==> src/rtl/pc_fetch_unit.sv <==
// pc_fetch_unit
//   Program-counter generator feeding a small show-ahead fetch queue.
//   Each cycle that the queue has room (or frees a slot by popping) and no
//   redirect is pending, the instruction at the current PC is enqueued
//   together with PC+4, and the PC advances by one word. A taken branch
//   (memory stage) or jump (execute stage) flushes the queue and reloads
//   the PC, with the branch taking priority over the jump.
//
// Ports
//   CLK         rising-edge clock
//   RST_N       synchronous active-low reset
//   imem_addr   instruction-memory word address, PC[IMEM_AW+1:2]
//   imem_rdata  instruction at imem_addr (asynchronous read)
//   br_valid    taken-branch redirect request
//   br_target   branch target byte address
//   jmp_valid   jump redirect request
//   jmp_target  jump target byte address
//   id_ready    decode consumes the head entry this cycle
//   id_valid    head entry is valid
//   id_instr    head-entry instruction
//   id_pc4      head-entry PC+4
//   fq_count    queue occupancy
//   misalign    sticky: an accepted redirect target was not word aligned
module pc_fetch_unit #(
  parameter int unsigned     XLEN     = 32,
  parameter int unsigned     IMEM_AW  = 7,
  parameter int unsigned     FQ_DEPTH = 4,
  parameter logic [XLEN-1:0] RESET_PC = '0
) (
  input  logic                          CLK,
  input  logic                          RST_N,
  output logic [IMEM_AW-1:0]            imem_addr,
  input  logic [XLEN-1:0]               imem_rdata,
  input  logic                          br_valid,
  input  logic [XLEN-1:0]               br_target,
  input  logic                          jmp_valid,
  input  logic [XLEN-1:0]               jmp_target,
  input  logic                          id_ready,
  output logic                          id_valid,
  output logic [XLEN-1:0]               id_instr,
  output logic [XLEN-1:0]               id_pc4,
  output logic [$clog2(FQ_DEPTH+1)-1:0] fq_count,
  output logic                          misalign
);

  localparam int unsigned CW = $clog2(FQ_DEPTH + 1);
  localparam int unsigned PW = $clog2(FQ_DEPTH);
  localparam logic [XLEN-1:0] WORD = XLEN'(4);

  logic [XLEN-1:0] pc_q, pc_d;
  logic [PW-1:0]   wptr_q, wptr_d;
  logic [PW-1:0]   rptr_q, rptr_d;
  logic [CW-1:0]   cnt_q, cnt_d;
  logic            mis_q, mis_d;

  logic [XLEN-1:0] instr_mem_q [FQ_DEPTH];
  logic [XLEN-1:0] pc4_mem_q   [FQ_DEPTH];

  logic            redirect;
  logic            pop;
  logic            fetch;
  logic [XLEN-1:0] pc_plus4;
  logic [XLEN-1:0] tgt_sel;

  assign imem_addr = pc_q[IMEM_AW+1:2];
  assign pc_plus4  = pc_q + WORD;    // carry-out dropped: 2^XLEN-4 wraps to 0

  assign redirect = br_valid | jmp_valid;
  assign tgt_sel  = br_valid ? br_target : jmp_target;

  assign id_valid = (cnt_q != '0);
  assign id_instr = instr_mem_q[rptr_q];
  assign id_pc4   = pc4_mem_q[rptr_q];
  assign fq_count = cnt_q;
  assign misalign = mis_q;

  // A pop frees a slot in the same edge, so a full queue can still fetch.
  assign pop   = id_valid & id_ready & ~redirect;
  assign fetch = ~redirect & ((cnt_q < CW'(FQ_DEPTH)) | pop);

  always_comb begin
    pc_d   = pc_q;
    wptr_d = wptr_q;
    rptr_d = rptr_q;
    cnt_d  = cnt_q;
    mis_d  = mis_q;
    if (redirect) begin
      pc_d   = {tgt_sel[XLEN-1:2], 2'b00};
      wptr_d = '0;
      rptr_d = '0;
      cnt_d  = '0;
      mis_d  = mis_q | (tgt_sel[1:0] != 2'b00);
    end else begin
      if (fetch) begin
        pc_d   = pc_plus4;
        wptr_d = wptr_q + PW'(1);
      end
      if (pop) begin
        rptr_d = rptr_q + PW'(1);
      end
      cnt_d = cnt_q + CW'(fetch) - CW'(pop);
    end
  end

  always_ff @(posedge CLK) begin
    if (!RST_N) begin
      pc_q   <= RESET_PC;
      wptr_q <= '0;
      rptr_q <= '0;
      cnt_q  <= '0;
      mis_q  <= 1'b0;
    end else begin
      pc_q   <= pc_d;
      wptr_q <= wptr_d;
      rptr_q <= rptr_d;
      cnt_q  <= cnt_d;
      mis_q  <= mis_d;
    end
  end

  // Queue storage carries no reset; occupancy alone decides validity.
  always_ff @(posedge CLK) begin
    if (RST_N && fetch) begin
      instr_mem_q[wptr_q] <= imem_rdata;
      pc4_mem_q[wptr_q]   <= pc_plus4;
    end
  end

endmodule

==> config.mk <==
export PLATFORM = asap7
export DESIGN_NAME = pc_fetch_unit
export DESIGN_NICKNAME = d
export VERILOG_FILES = /design/src/rtl/pc_fetch_unit.sv
export SDC_FILE = /design/constraint.sdc
export NUM_CORES = 1
export LEC_CHECK = 0
export BUFFER_PORTS_ARGS = -buffer_cell BUFx2_ASAP7_75t_R
export CAP_MARGIN = 20
export CORE_ASPECT_RATIO = 0.5
export CORE_MARGIN = 0.5
export CORE_UTILIZATION = 55
export CORNER = TC
export CTS_CLUSTER_DIAMETER = 10
export DETAILED_ROUTE_END_ITERATION = 7
export GPL_TIMING_DRIVEN = 0
export PLACE_DENSITY = 0.77
export SYNTH_ARGS = -nofsm -noshare
export SYNTH_HDL_FRONTEND = slang
export SYNTH_SLANG_ARGS = --single-unit
export TNS_END_PERCENT = 30
==> constraint.sdc <==
# times in ps, capacitances in fF
create_clock -name CLK -period 1000 [get_ports CLK]
set_clock_uncertainty 15 [all_clocks]
set_input_delay 150 -clock CLK [delete_from_list [all_inputs] [get_ports CLK]]
set_output_delay 150 -clock CLK [all_outputs]
set_load 2 [all_outputs]
### Word level (Yosys, flattened, before mapping)

Memories as Yosys holds them, arrays and structs flattened. A register that Yosys moved wholly into a read port is not among the register bits.
Cells that the tools add are included.

| word-level totals | value |
|---|---|
| bits in registers | 40 |
| memory bits (writable) | 256 |
| bits of input ports | 101 |
| output and inout port bits | 76 |
| word-level logic and storage cells | 36 |
| memories | 2 |

| cells by class | value |
|---|---|
| $add $sub $neg | 5 |
| magnitude comparators | 1 |
| multiplexer cells | 9 |
| bitwise logic cells | 8 |
| reduce and logical (&&, ||, !) cells | 5 |

Memory list:

| name | depth | bits a word | read ports | clocked after Yosys merged registers in | write ports | line | text |
|---|---|---|---|---|---|---|---|
| instr_mem_q | 4 | 32 | 1 | 1 | 1 | 56 | `logic [XLEN-1:0] instr_mem_q [FQ_DEPTH];` |
| pc4_mem_q | 4 | 32 | 1 | 1 | 1 | 57 | `logic [XLEN-1:0] pc4_mem_q [FQ_DEPTH];` |

Operators with widths:

| cell | count |
|---|---|
| 32-bit 2-to-1 mux | 3 |
| 32-bit by 3-bit adder with 32-bit output (second input constant) | 1 |
| 2-bit 2-to-1 mux | 4 |
| 2-bit by 1-bit adder with 2-bit output (second input constant) | 2 |
| 2-bit nonzero test | 2 |
| 3-bit by 1-bit adder with 3-bit output | 1 |
| 1-bit bitwise AND | 3 |
| 3-bit < comparator (second input constant) | 1 |
| 1-bit OR | 3 |
| 3-bit nonzero test | 1 |
| 3-bit by 1-bit subtractor with 3-bit output | 1 |
| 1-bit 2-to-1 mux | 2 |
| 1-bit NOT | 2 |
| 2-bit OR reduction | 1 |
| 1-bit logical AND | 1 |

### Depth between registers and ports, before layout

Gate-level depths: netlist (run 1).

| logic depth | value |
|---|---|
| word-level depth | 8 |
| depth in mapped cells | 9 |
| mapped depth without buffers | 5 |

### Worst setup path before layout (run 1)

No wires, ideal clock.

| path | value |
|---|---|
| path kind | input to register |
| start | input port br_valid |
| end | memory instr_mem_q[1][18] |
| setup time | 5.8 ps |
| data arrival time | 377.7 ps |
| required time | 979.2 ps |
| path slack | 601.5 ps |
| stages on the path | 9 |
| buffers on the path | 4 |
| cells stage by stage | NOR2x1 > AND3x1 > BUFx2 > AND3x1 > BUFx2 > BUFx3 > BUFx3 > NOR2x1 > AO21x1 |

| between the ends | value |
|---|---|
| word-level cells in the longest chain between the ends | 8 |

Ends and longest elaborated chain:

| item | line | text |
|---|---|---|
| start: declaration | 34 | `input logic br_valid,` |
| 1-bit OR (*) | 68 | `assign redirect = br_valid \| jmp_valid;` |
| 1-bit NOT (*) | 78, 79 |  |
| 1-bit bitwise AND | 78 | `assign pop = id_valid & id_ready & ~redirect;` |
| 1-bit OR | 79 | `assign fetch = ~redirect & ((cnt_q < CW'(FQ_DEPTH)) \| pop);` |
| 1-bit bitwise AND (*) | 79 |  |
| 1-bit logical AND (*) | 123 | `if (RST_N && fetch) begin` |
| 1-bit 2-to-1 mux (*) | 123 |  |
| 1-bit 2-to-1 mux (implied by the code) (*) | 124 | `instr_mem_q[wptr_q] <= imem_rdata;` |
| end: declaration | 56 |  |

Every way passes the cells marked *; elsewhere a longest branch is shown, timed or not.

==> results of run 1 <==
## power by group
group          switching, W  total [W]  internal, W  leakage [nW]
Combinational     0.0000669   0.000157    0.0000898           136
Clock              0.000121   0.000244     0.000123          9.46
Sequential        0.0000253   0.000426     0.000401          64.1
## area by class of cell
class / count / share of cell area, %
clock inverters: 5 / 0.240
clock buffers: 20 / 2.58
plain buffers: 125 / 4.22
flip-flops and latches: 288 / 38.3
tie cells: 2 / 0.0399
well taps: 123 / 1.64
multi-input cells: 1004 / 43.9
inverters: 163 / 3.25
repair buffers: 174 / 5.79
## worst max path at each step
stage	start	to	slack [ps]	cells past startpoint
2_1_floorplan	br_valid	instr_mem_q[1][18]$_DFFE_PP_	601	9
3_3_place_gp	br_valid	instr_mem_q[1][28]$_DFFE_PP_	527	9
3_5_place_dp	br_valid	instr_mem_q[1][29]$_DFFE_PP_	527	9
4_1_cts	flop	id_pc4[12]	469	6
5_1_grt	flop	id_pc4[12]	457	6
6_report	flop	id_pc4[12]	469	6
## cell usage in the layout (no fill, tap or decap), types with 3 or more instances in the layout
master    Yosys  layout
OR2x2        12      12
OR3x1        23      23
XNOR2x2      21      21
BUFx2       120     295
AND3x1       13      13
NOR3x1        4       4
INVx1       163     163
OA211x2      69      69
OAI21x1       6       6
DFFHQNx1    288     288
AO22x1       17      17
AO21x1      362     362
OA21x2       31      31
OR4x1        10      10
BUFx3         4       4
BUFx16f       0      12
BUFx8         0       3
NOR2x1      181     181
AOI22x1       3       3
AOI21x1       3       3
AO222x2      24      24
NAND2x1      83      83
AND2x2      129     129
## metrics by stage
| stage | instances | setup slack, ps | utilization, % |
|---|---|---|---|
| after floorplan | 1582 | 601 | - |
| after global placement | 1879 | 527 | 60.3 |
| after detailed placement | 1879 | 527 | 60.3 |
| after CTS | 1904 | 469 | 62.1 |
| after global routing | 1904 | 457 | 62.1 |
| final | 1904 | 469 | 62.1 |
## worst min-delay path: cells and delay by family, from the launching register on
kind	cells	cell delay [ps]
AOI/OAI and AO/OA	1	21
buffers and inverters	1	10
DFF	1	49
## registers in the layout (all words and copies together), names as in the netlist, named ones only
name	cells
fq_count	3
instr_mem_q	128
misalign	1
pc4_mem_q	120
pc_q	30
rptr_q	2
wptr_q	2
## cells by family after synthesis
group                  Yosys count
AO/OA/AOI/OAI                  520
XOR/XNOR                        24
buffers and inverters          288
flip-flops                     288
other                            1
AND/OR/NAND/NOR                460
## per-layer routing
metal	share of wire [%]	GRT usage (%)
M4	11	2.68
M2	38	33.1
M6	0	0
M5	2.7	2.12
M7	0	0
M3	48	26.7
==> run summary, run 1 <==
Status -> finished, final reports clean
Multi-input logic area -> 96.2 sq um
Max cap viols -> 0
Peak supply drop -> 1.51 mV
Port bufs -> 174
Design Power -> 0.000826 W
WL M3 -> 2130 microns
Drt initial violations -> 354
Critical path peak fanout -> 10
Xor/xnor cell area share of the yosys netlist -> 1.97%
Top-count cell post-synth -> AO21x1
Root Buffer -> BUFx8
Slowest CP cell -> DFFHQNx1
Simple-Gate Fraction of Synth Area -> 20.8%
FF-to-FF path depth -> 9
Grt total ovfl -> 0
Worst Tran Pin Value -> 77.4 ps
RSZ-0062 raised after global routing -> no
Crit end category -> output port
Hold Startpoint -> instr_mem_q[3][19]$_DFFE_PP_
CP required -> 835 ps
Vias in the first global route -> 13,711
WL M2 -> 1720 microns
Most used DFF post-synth -> DFFHQNx1
Async SR Flop Fraction -> 0%
FF-to-FF Start -> fq_count[2]$_SDFF_PP0_
WHS -> 50.0 ps
Yosys warning count -> 1
CP startpoint kind -> flop
CTS tree -> built
Layout area overhead -> 11.4%
Synth Instances -> 1,581
Resized cells post-CTS -> 0
R2R Setup Slk -> 622 ps
DRT antenna net count -> 0
Largest area contributor in the netlist -> DFFHQNx1
Max incr delay on CP -> 52 ps
Flip-flop and latch area -> 84.0 sq um
Largest net degree at the start of global routing -> 29
DIE AREA -> 399 sq um
Cell Chain, Critical Path -> BUFx2, INVx1, BUFx2, OA211x2, AO21x1, BUFx2
DIE WIDTH -> 27.7 microns
Slew margin rel. -> 75.8%
Clock latency on the worst-skew pair -> 86 ps
Clock Sinks -> 288
Share of cells above drive strength 1 -> 34.5%
GR Util All Layers -> 13.3%
Hold Violations, Final -> 0
First-pass GRT wire length -> 6870 microns
Worst min-delay path class -> reg2reg
Core box area -> 353 sq um
Fmax achieved -> 1880 MHz
Main combinational cell family by area after synthesis -> compound AO/OA/AOI/OAI gates
Setup violations, final -> 0
Gp weighted congestion -> 0.583
Chip Height -> 14.4 microns
Largest delay share family, worst path -> buffers and inverters
Cell mode on critical path -> BUFx2
CP Class -> reg2out
DRT Pass-1 Iters -> 4
Final period util -> 53.1%
Total CTS buffers -> 15
# IOs -> 177
Final Max Tran Viols -> 0
Via count -> 14,709
Layout Nets -> 1,874
R2R Path End -> instr_mem_q[1][22]$_DFFE_PP_
Min Clock Period, post-route -> 531 ps
Hold Path Depth -> 2
Pwr dens -> 3770 nW/um^2
Starting Density -> 55.7%
CTS H-tree depth -> 1
CTS clk-pin slew, worst paths -> 19 ps
Synth Register Bits -> 288
Distinct cells, synth -> 34
Post-CTS Hold Buffers -> 0
Setup Buffers After CTS -> 0
DP HPWL -> 3270 microns
Vias per Instance -> 7.73
Drt drc -> 0
Post-synthesis compound-gate area fraction -> 26.2%
Design area -> 219 sq um
Crit path arrival time -> 366 ps
Placed Area -> 213 sq um
Setup TNS -> 0 ps
Leakage power total -> 210 nW
FP Rows -> 49
Post-synthesis adder-cell area fraction -> 0%
Synth cell count leaders -> 362 x AO21x1, 288 x DFFHQNx1, 181 x NOR2x1
CTS max path bufs -> 3
Final wirelength -> 4480 microns
Top cells by area, synth -> DFFHQNx1 43%, AO21x1 16%, NOR2x1 8.1%
Synth top area share -> 42.7%
Buffers & Inverters on Critical Path -> 4
M4 routed WL -> 507 microns
Seq/Total Area, Yosys -> 42.7%
# fillers -> 1,823
WHS Endpoint -> instr_mem_q[3][19]$_DFFE_PP_
Synthesized area -> 197 sq um
Avg Inst Size Synth -> 0.124 sq um
Routed length per instance -> 2.35 microns
Antenna Cells -> 0
Note: power is estimated with default switching activity, not from simulation.
==> run 2: changes to the inputs <==
==> constraint.sdc (replaced) <==
# times in ps, capacitances in fF
create_clock -name CLK -period 513 [get_ports CLK]
set_clock_uncertainty 15 [all_clocks]
set_input_delay 76.95 -clock CLK [delete_from_list [all_inputs] [get_ports CLK]]
set_output_delay 76.95 -clock CLK [all_outputs]
set_load 2 [all_outputs]
==> run 2 against run 1 <==
  * Register-to-register slack worse by 490 ps
  * Design area rose by 1.0%
  * Clock-buffer cell count is the same
  * Combinational power is 97% higher
  * Sequential cell count unchanged
  * Sequential power grew 95%
  * Hold slack worse by 50 ps
  * Die area unchanged
  * Non-clock buffer count increased by 30
  * Wire length is 0.69% higher
  * First-iteration DRC count rose by 1.7%
  * Critical endpoint unchanged
==> run summary, run 2 (synthesis gave the netlist of run 1 again) <==
Slew margin rel. -> 75.6% (-0.21 points)
GR Util All Layers -> 13.3% (+0.025 points)
Status -> finished, final reports clean
Sw frac -> 25.8% (+0.060 points)
CP Class -> reg2out
Setup violations, final -> 0 (unchanged)
Via count -> 14,918 (+1.4%)
Pwr dens -> 7300 nW/um^2 (+94%)
Placed Area -> 213 sq um (unchanged)
M4 routed WL -> 510 microns (+0.59%)
Root Buffer -> BUFx8
Chip Height -> 14.4 microns (unchanged)
Drt initial violations -> 360 (+1.7%)
Fmax achieved -> 2180 MHz
WHS Endpoint -> instr_mem_q[2][16]$_DFFE_PP_
Max reg flops -> 128 (unchanged)
CTS tree -> built
Critical path peak fanout -> 10 (unchanged)
Gp weighted congestion -> 0.583 (unchanged)
Worst min-delay path class -> in2reg
CTS max path bufs -> 3 (unchanged)
Largest regs -> instr_mem_q x128, pc4_mem_q x120, pc_q x30
Worst Tran Pin Value -> 78.1 ps (+0.657 ps)
Max cap viols -> 0 (unchanged)
Antenna Cells -> 0 (unchanged)
Largest net degree at the start of global routing -> 29 (unchanged)
Leakage power total -> 212 nW (+0.97%)
NetSw -> 0.000417 W (+96%)
Most frequent cells in the layout -> 362 x AO21x1, 325 x BUFx2, 288 x DFFHQNx1
FF-to-FF path depth -> 9 (unchanged)
Setup TNS -> 0 ps (unchanged)
CTS clk-pin slew, worst paths -> 23 ps (+4 ps)
Setup Buffers After CTS -> 0 (unchanged)
DP HPWL -> 3270 microns (unchanged)
Clock share of power -> 29.5% (about the same)
Flip-flop and latch area -> 84.0 sq um (unchanged)
CTS H-tree depth -> 1 (unchanged)
Resized cells post-CTS -> 0 (unchanged)
Final Max Tran Viols -> 0 (unchanged)
Most common cell after layout, fill and taps aside -> AO21x1
Gate power share -> 19.2% (+0.2 points)
Hold Path Depth -> 2 (unchanged)
Post-Place Cells -> 1,879 (unchanged)
R2R Setup Slk -> 135 ps (-487 ps)
# fillers -> 1,815 (-0.44%)
Non-Filler Instances -> 1,934 (+1.6%)
Vias in the first global route -> 13,806 (+0.69%)
Hold Violations, Final -> 0 (unchanged)
FF-to-FF Start -> fq_count[2]$_SDFF_PP0_
Final wirelength -> 4510 microns (+0.69%)
Starting Density -> 55.7% (unchanged)
Final period util -> 89.4%
CP required -> 421 ps (-414 ps)
Pint -> 0.00120 W (+95%)
Grt total ovfl -> 0 (unchanged)
Min Clock Period, post-route -> 459 ps
WHS -> 0.0511 ps (-50.0 ps)
First-pass GRT wire length -> 6890 microns (+0.29%)
Post-CTS Hold Buffers -> 16 (+16)
Share of cells above drive strength 1 -> 35.6% (+1.1 points)
Total CTS buffers -> 15 (unchanged)
Crit end category -> output port
CP startpoint kind -> flop
Crit path arrival time -> 367 ps (about the same)
Util after Layout -> 62.7% (+0.62 points)
RSZ-0062 raised after global routing -> no
Layout Nets -> 1,904 (+1.6%)
Peak supply drop -> 2.97 mV (+96%)
Vias per Instance -> 7.71 (-0.15%)
Multi-input logic area -> 96.2 sq um (unchanged)
R2R Path End -> instr_mem_q[1][22]$_DFFE_PP_
DIE WIDTH -> 27.7 microns (unchanged)
Sequential power share -> 51.4% (about the same)
Port bufs -> 174 (unchanged)
Drt drc -> 0 (unchanged)
Core box area -> 353 sq um (unchanged)
Design area -> 221 sq um (+1.0%)
Clock Sinks -> 288 (unchanged)
Clock latency on the worst-skew pair -> 87 ps (about the same)
Routed length per instance -> 2.33 microns (-0.87%)
Layout area overhead -> 12.5%
# IOs -> 177 (unchanged)
DIE AREA -> 399 sq um (unchanged)
WL M2 -> 1730 microns (+0.58%)
Hold Startpoint -> imem_rdata[16]
FP Rows -> 49 (unchanged)
WL M3 -> 2160 microns (+1.0%)
Largest Register -> instr_mem_q
DRT Pass-1 Iters -> 4 (unchanged)
DRT antenna net count -> 0 (unchanged)
run 2: metal layers:
layer | GRT usage, % | vias to the layer above
M2 | 33.2 | 8073
M6 | 0 | 0
M7 | 0 | -
M3 | 26.9 | 1017
M5 | 1.99 | 2
M1 | - | 5658
M4 | 2.66 | 168
run 2: worst max-delay path: stages (launching register included):
cell	delay (ps)
DFFHQNx1	51
BUFx2	37
INVx1	45
BUFx2	46
OA211x2	44
AO21x1	26
BUFx2	24
run 2: metrics by stage:
stage / power (W) / worst slack (ps)
after detailed placement: 0.00116 / 113
after floorplan: 0.00108 / 183
after global placement: 0.00115 / 113
after CTS: 0.00161 / 55.1
final: 0.00162 / 54.4
after global routing: 0.00165 / 43.1
run 2: area by class of cell:
| cell class | instances | share of cell area, % |
|---|---|---|
| multi-input cells | 1004 | 43.5 |
| plain buffers | 125 | 4.18 |
| flip-flops and latches | 288 | 37.9 |
| repair buffers | 204 | 6.72 |
| well taps | 123 | 1.62 |
| clock inverters | 5 | 0.237 |
| tie cells | 2 | 0.0395 |
| clock buffers | 20 | 2.55 |
| inverters | 163 | 3.22 |
run 2: worst max-delay path by stage:
stage,start,to,slack (ps),cells past startpoint
detailed placement,br_valid,instr_mem_q[1][29]$_DFFE_PP_,113,9
global placement,br_valid,instr_mem_q[1][28]$_DFFE_PP_,113,9
global route,flop,id_pc4[12],43,6
CTS,flop,id_pc4[12],55,6
floorplan,pc_q[15]$_SDFFE_PN0P_,pc_q[28]$_SDFFE_PN0P_,183,6
finish,flop,id_pc4[12],54,6
run 2: power by group through the flow:
| stage | clock (W) | sequential (W) | combinational, W |
|---|---|---|---|
| 3_5_place_dp | 0 | 0.000855 | 0.000304 |
| 2_1_floorplan | 0 | 0.000850 | 0.000234 |
| 5_1_grt | 0.000494 | 0.000832 | 0.000323 |
| 6_report | 0.000476 | 0.000830 | 0.000310 |
| 3_3_place_gp | 0 | 0.000853 | 0.000299 |
| 4_1_cts | 0.000475 | 0.000832 | 0.000307 |
==> run 3: changes to the inputs <==
==> constraint.sdc (replaced) <==
# times in ps, capacitances in fF
create_clock -name CLK -period 513 [get_ports CLK]
set_clock_uncertainty 15 [all_clocks]
set_input_delay 0 -clock CLK [delete_from_list [all_inputs] [get_ports CLK]]
set_output_delay 0 -clock CLK [all_outputs]
set_load 2 [all_outputs]
==> run 3 against run 2 <==
  * The flow now finishes with violations (negative hold slack)
  * Sequential power about the same
  * Die area unchanged
  * Clock-buffer cell count is the same
  * Non-clock buffer count rose by 362
  * Total power up 3.8%
  * Critical path depth rose by 4
  * Critical path type is now reg2reg
  * Worst setup slack better by 52 ps
==> run summary, run 3 (synthesis gave the netlist of run 1 again) <==
Status -> finished with violations
Failing checks -> negative hold slack
Port bufs -> 174 (unchanged)
Drt initial violations -> 382 (+6.1%)
CTS H-tree depth -> 1 (unchanged)
Largest regs -> instr_mem_q x128, pc4_mem_q x120, pc_q x30
Layout area overhead -> 26.0%
GR Util All Layers -> 14.8% (+1.4 points)
Vias in the first global route -> 15,913 (+15%)
FP Rows -> 49 (unchanged)
DRT Pass-1 Iters -> 4 (unchanged)
Util after Layout -> 70.2% (+7.5 points)
R2R Setup Slk -> 107 ps (-28 ps)
CTS tree -> built
Grt total ovfl -> 0 (unchanged)
Chip Height -> 14.4 microns (unchanged)
Most frequent cells in the layout -> 687 x BUFx2, 362 x AO21x1, 288 x DFFHQNx1
Gp weighted congestion -> 0.583 (unchanged)
Share of cells above drive strength 1 -> 46.3% (+11 points)
Pwr dens -> 6770 nW/um^2 (-7.3%)
Crit end category -> flop
Clock share of power -> 28.5% (-1.0 points)
Worst min-delay path class -> in2reg
Max reg flops -> 128 (unchanged)
CTS clk-pin slew, worst paths -> 23 ps (about the same)
Layout Nets -> 2,266 (+19%)
Final Max Tran Viols -> 0 (unchanged)
DP HPWL -> 3270 microns (unchanged)
CP Class -> reg2reg
Via count -> 16,615 (+11%)
Clock latency on the worst-skew pair -> 88 ps (about the same)
Max cap viols -> 0 (unchanged)
Most common cell after layout, fill and taps aside -> BUFx2
WHS -> -0.514 ps (-0.565 ps)
Hold Violations, Final -> 1 (+1)
Drt drc -> 0 (unchanged)
Sw frac -> 26.0% (+0.17 points)
DRT antenna net count -> 0 (unchanged)
NetSw -> 0.000435 W (+4.4%)
Gate power share -> 22.0% (+2.8 points)
Cell mode on critical path -> BUFx2
Core box area -> 353 sq um (unchanged)
Routed length per instance -> 2.15 microns (-7.7%)
Slowest CP cell -> DFFHQNx1
Peak supply drop -> 3.12 mV (+5.2%)
Largest delay share family, worst path -> buffers and inverters
Vias per Instance -> 7.24 (-6.2%)
Pint -> 0.00124 W (+3.5%)
CP required -> 578 ps (+157 ps)
Setup violations, final -> 0 (unchanged)
Largest net degree at the start of global routing -> 29 (unchanged)
Buffers & Inverters on Critical Path -> 5 (+1)
Largest Register -> instr_mem_q
First-pass GRT wire length -> 7710 microns (+12%)
Critical path peak fanout -> 10 (unchanged)
Placed Area -> 213 sq um (unchanged)
Final wirelength -> 4940 microns (+9.6%)
Antenna Cells -> 0 (unchanged)
Post-Place Worst Slack -> 148 ps (+35.2 ps)
Setup Buffers After CTS -> 0 (unchanged)
Clock Sinks -> 288 (unchanged)
CTS max path bufs -> 3 (unchanged)
Fmax achieved -> 2460 MHz (+13%)
Min Clock Period, post-route -> 406 ps (-52.4 ps)
Crit path arrival time -> 471 ps (+105 ps)
Design area -> 248 sq um (+12%)
# IOs -> 177 (unchanged)
Cell Chain, Critical Path -> OR2x2, AND3x1, BUFx2, AND3x1, BUFx2, BUFx3, BUFx3, NOR2x1, AO21x1, BUFx2
Worst Tran Pin Value -> 79.4 ps (+1.28 ps)
Starting Density -> 55.7% (unchanged)
Root Buffer -> BUFx8
Final period util -> 79.2% (-10 points)
DIE AREA -> 399 sq um (unchanged)
Setup ws final -> 107 ps (+52.4 ps)
DIE WIDTH -> 27.7 microns (unchanged)
CP startpoint kind -> flop
Slew margin rel. -> 75.2% (-0.40 points)
RSZ-0062 raised after global routing -> no
Setup TNS -> 0 ps (unchanged)
Sequential power share -> 49.5% (-1.9 points)
Leakage power total -> 239 nW (+13%)
Total CTS buffers -> 15 (unchanged)
Max incr delay on CP -> 80 ps (+29 ps)
==> run 3: changes by cell type in the layout (fill, tap and decap cells not counted), sizes merged <==
cell	previous run	this run
BUF	349	711
==> run 3: final timing paths <==
check,from,end,cells after the start
hold / removal,br_target[30],pc_q[30]$_SDFFE_PN0P_,6
setup reg to reg,fq_count[2]$_SDFF_PP0_,instr_mem_q[1][27]$_DFFE_PP_,10
hold reg to reg,instr_mem_q[3][19]$_DFFE_PP_,instr_mem_q[3][19]$_DFFE_PP_,2
setup / recovery,fq_count[2]$_SDFF_PP0_,instr_mem_q[1][27]$_DFFE_PP_,10
==> run 3: final cells by class <==
| cell class | instances | area (sq um) |
|---|---|---|
| fillers | 1701 | 105 |
| multi-input cells | 1004 | 96.2 |
| flip-flops and latches | 288 | 84.0 |
| repair buffers | 566 | 41.3 |
| plain buffers | 125 | 9.24 |
| inverters | 163 | 7.13 |
| clock buffers | 20 | 5.64 |
| well taps | 123 | 3.59 |
| clock inverters | 5 | 0.525 |
| tie cells | 2 | 0.0875 |
==> run 3: routing by layer <==
layer | routed length (microns) | vias to the layer above | track usage, %
M4 | 563 | 183 | 3.09
M6 | 0 | 0 | 0
M3 | 2470 | 1192 | 31.4
M7 | 0 | - | 0
M2 | 1780 | 8857 | 34.7
M5 | 121 | 0 | 2.13
M1 | - | 6383 | -
==> run 3: worst min-delay path: cells and delay by family <==
kind / cells / cell delay, ps
AO/OA/AOI/OAI: 2 / 51
buffers and inverters: 4 / 67
==> run 3: stage by stage <==
stage                     hold slack, ps  power, W  instances
after detailed placement            14.8   0.00116       1879
after global routing               0.149   0.00171       2296
after global placement              14.5   0.00115       1879
after floorplan                    -9.85   0.00108       1582
after CTS                          -18.1   0.00167       2287
final                             -0.514   0.00168       2296
==> run 3: repair_timing <==
action / in CTS / in global routing
gates resized for setup: 0 / 0
endpoints found under the hold margin: 168 / 8
hold buffers: 383 / 9
==> run 3: power groups by stage <==
stage               clock (W)  sequential [W]  combinational (W)
finish               0.000478        0.000830           0.000368
floorplan                   0        0.000850           0.000234
global route         0.000494        0.000833           0.000383
global placement            0        0.000853           0.000299
detailed placement          0        0.000855           0.000304
CTS                  0.000475        0.000832           0.000363
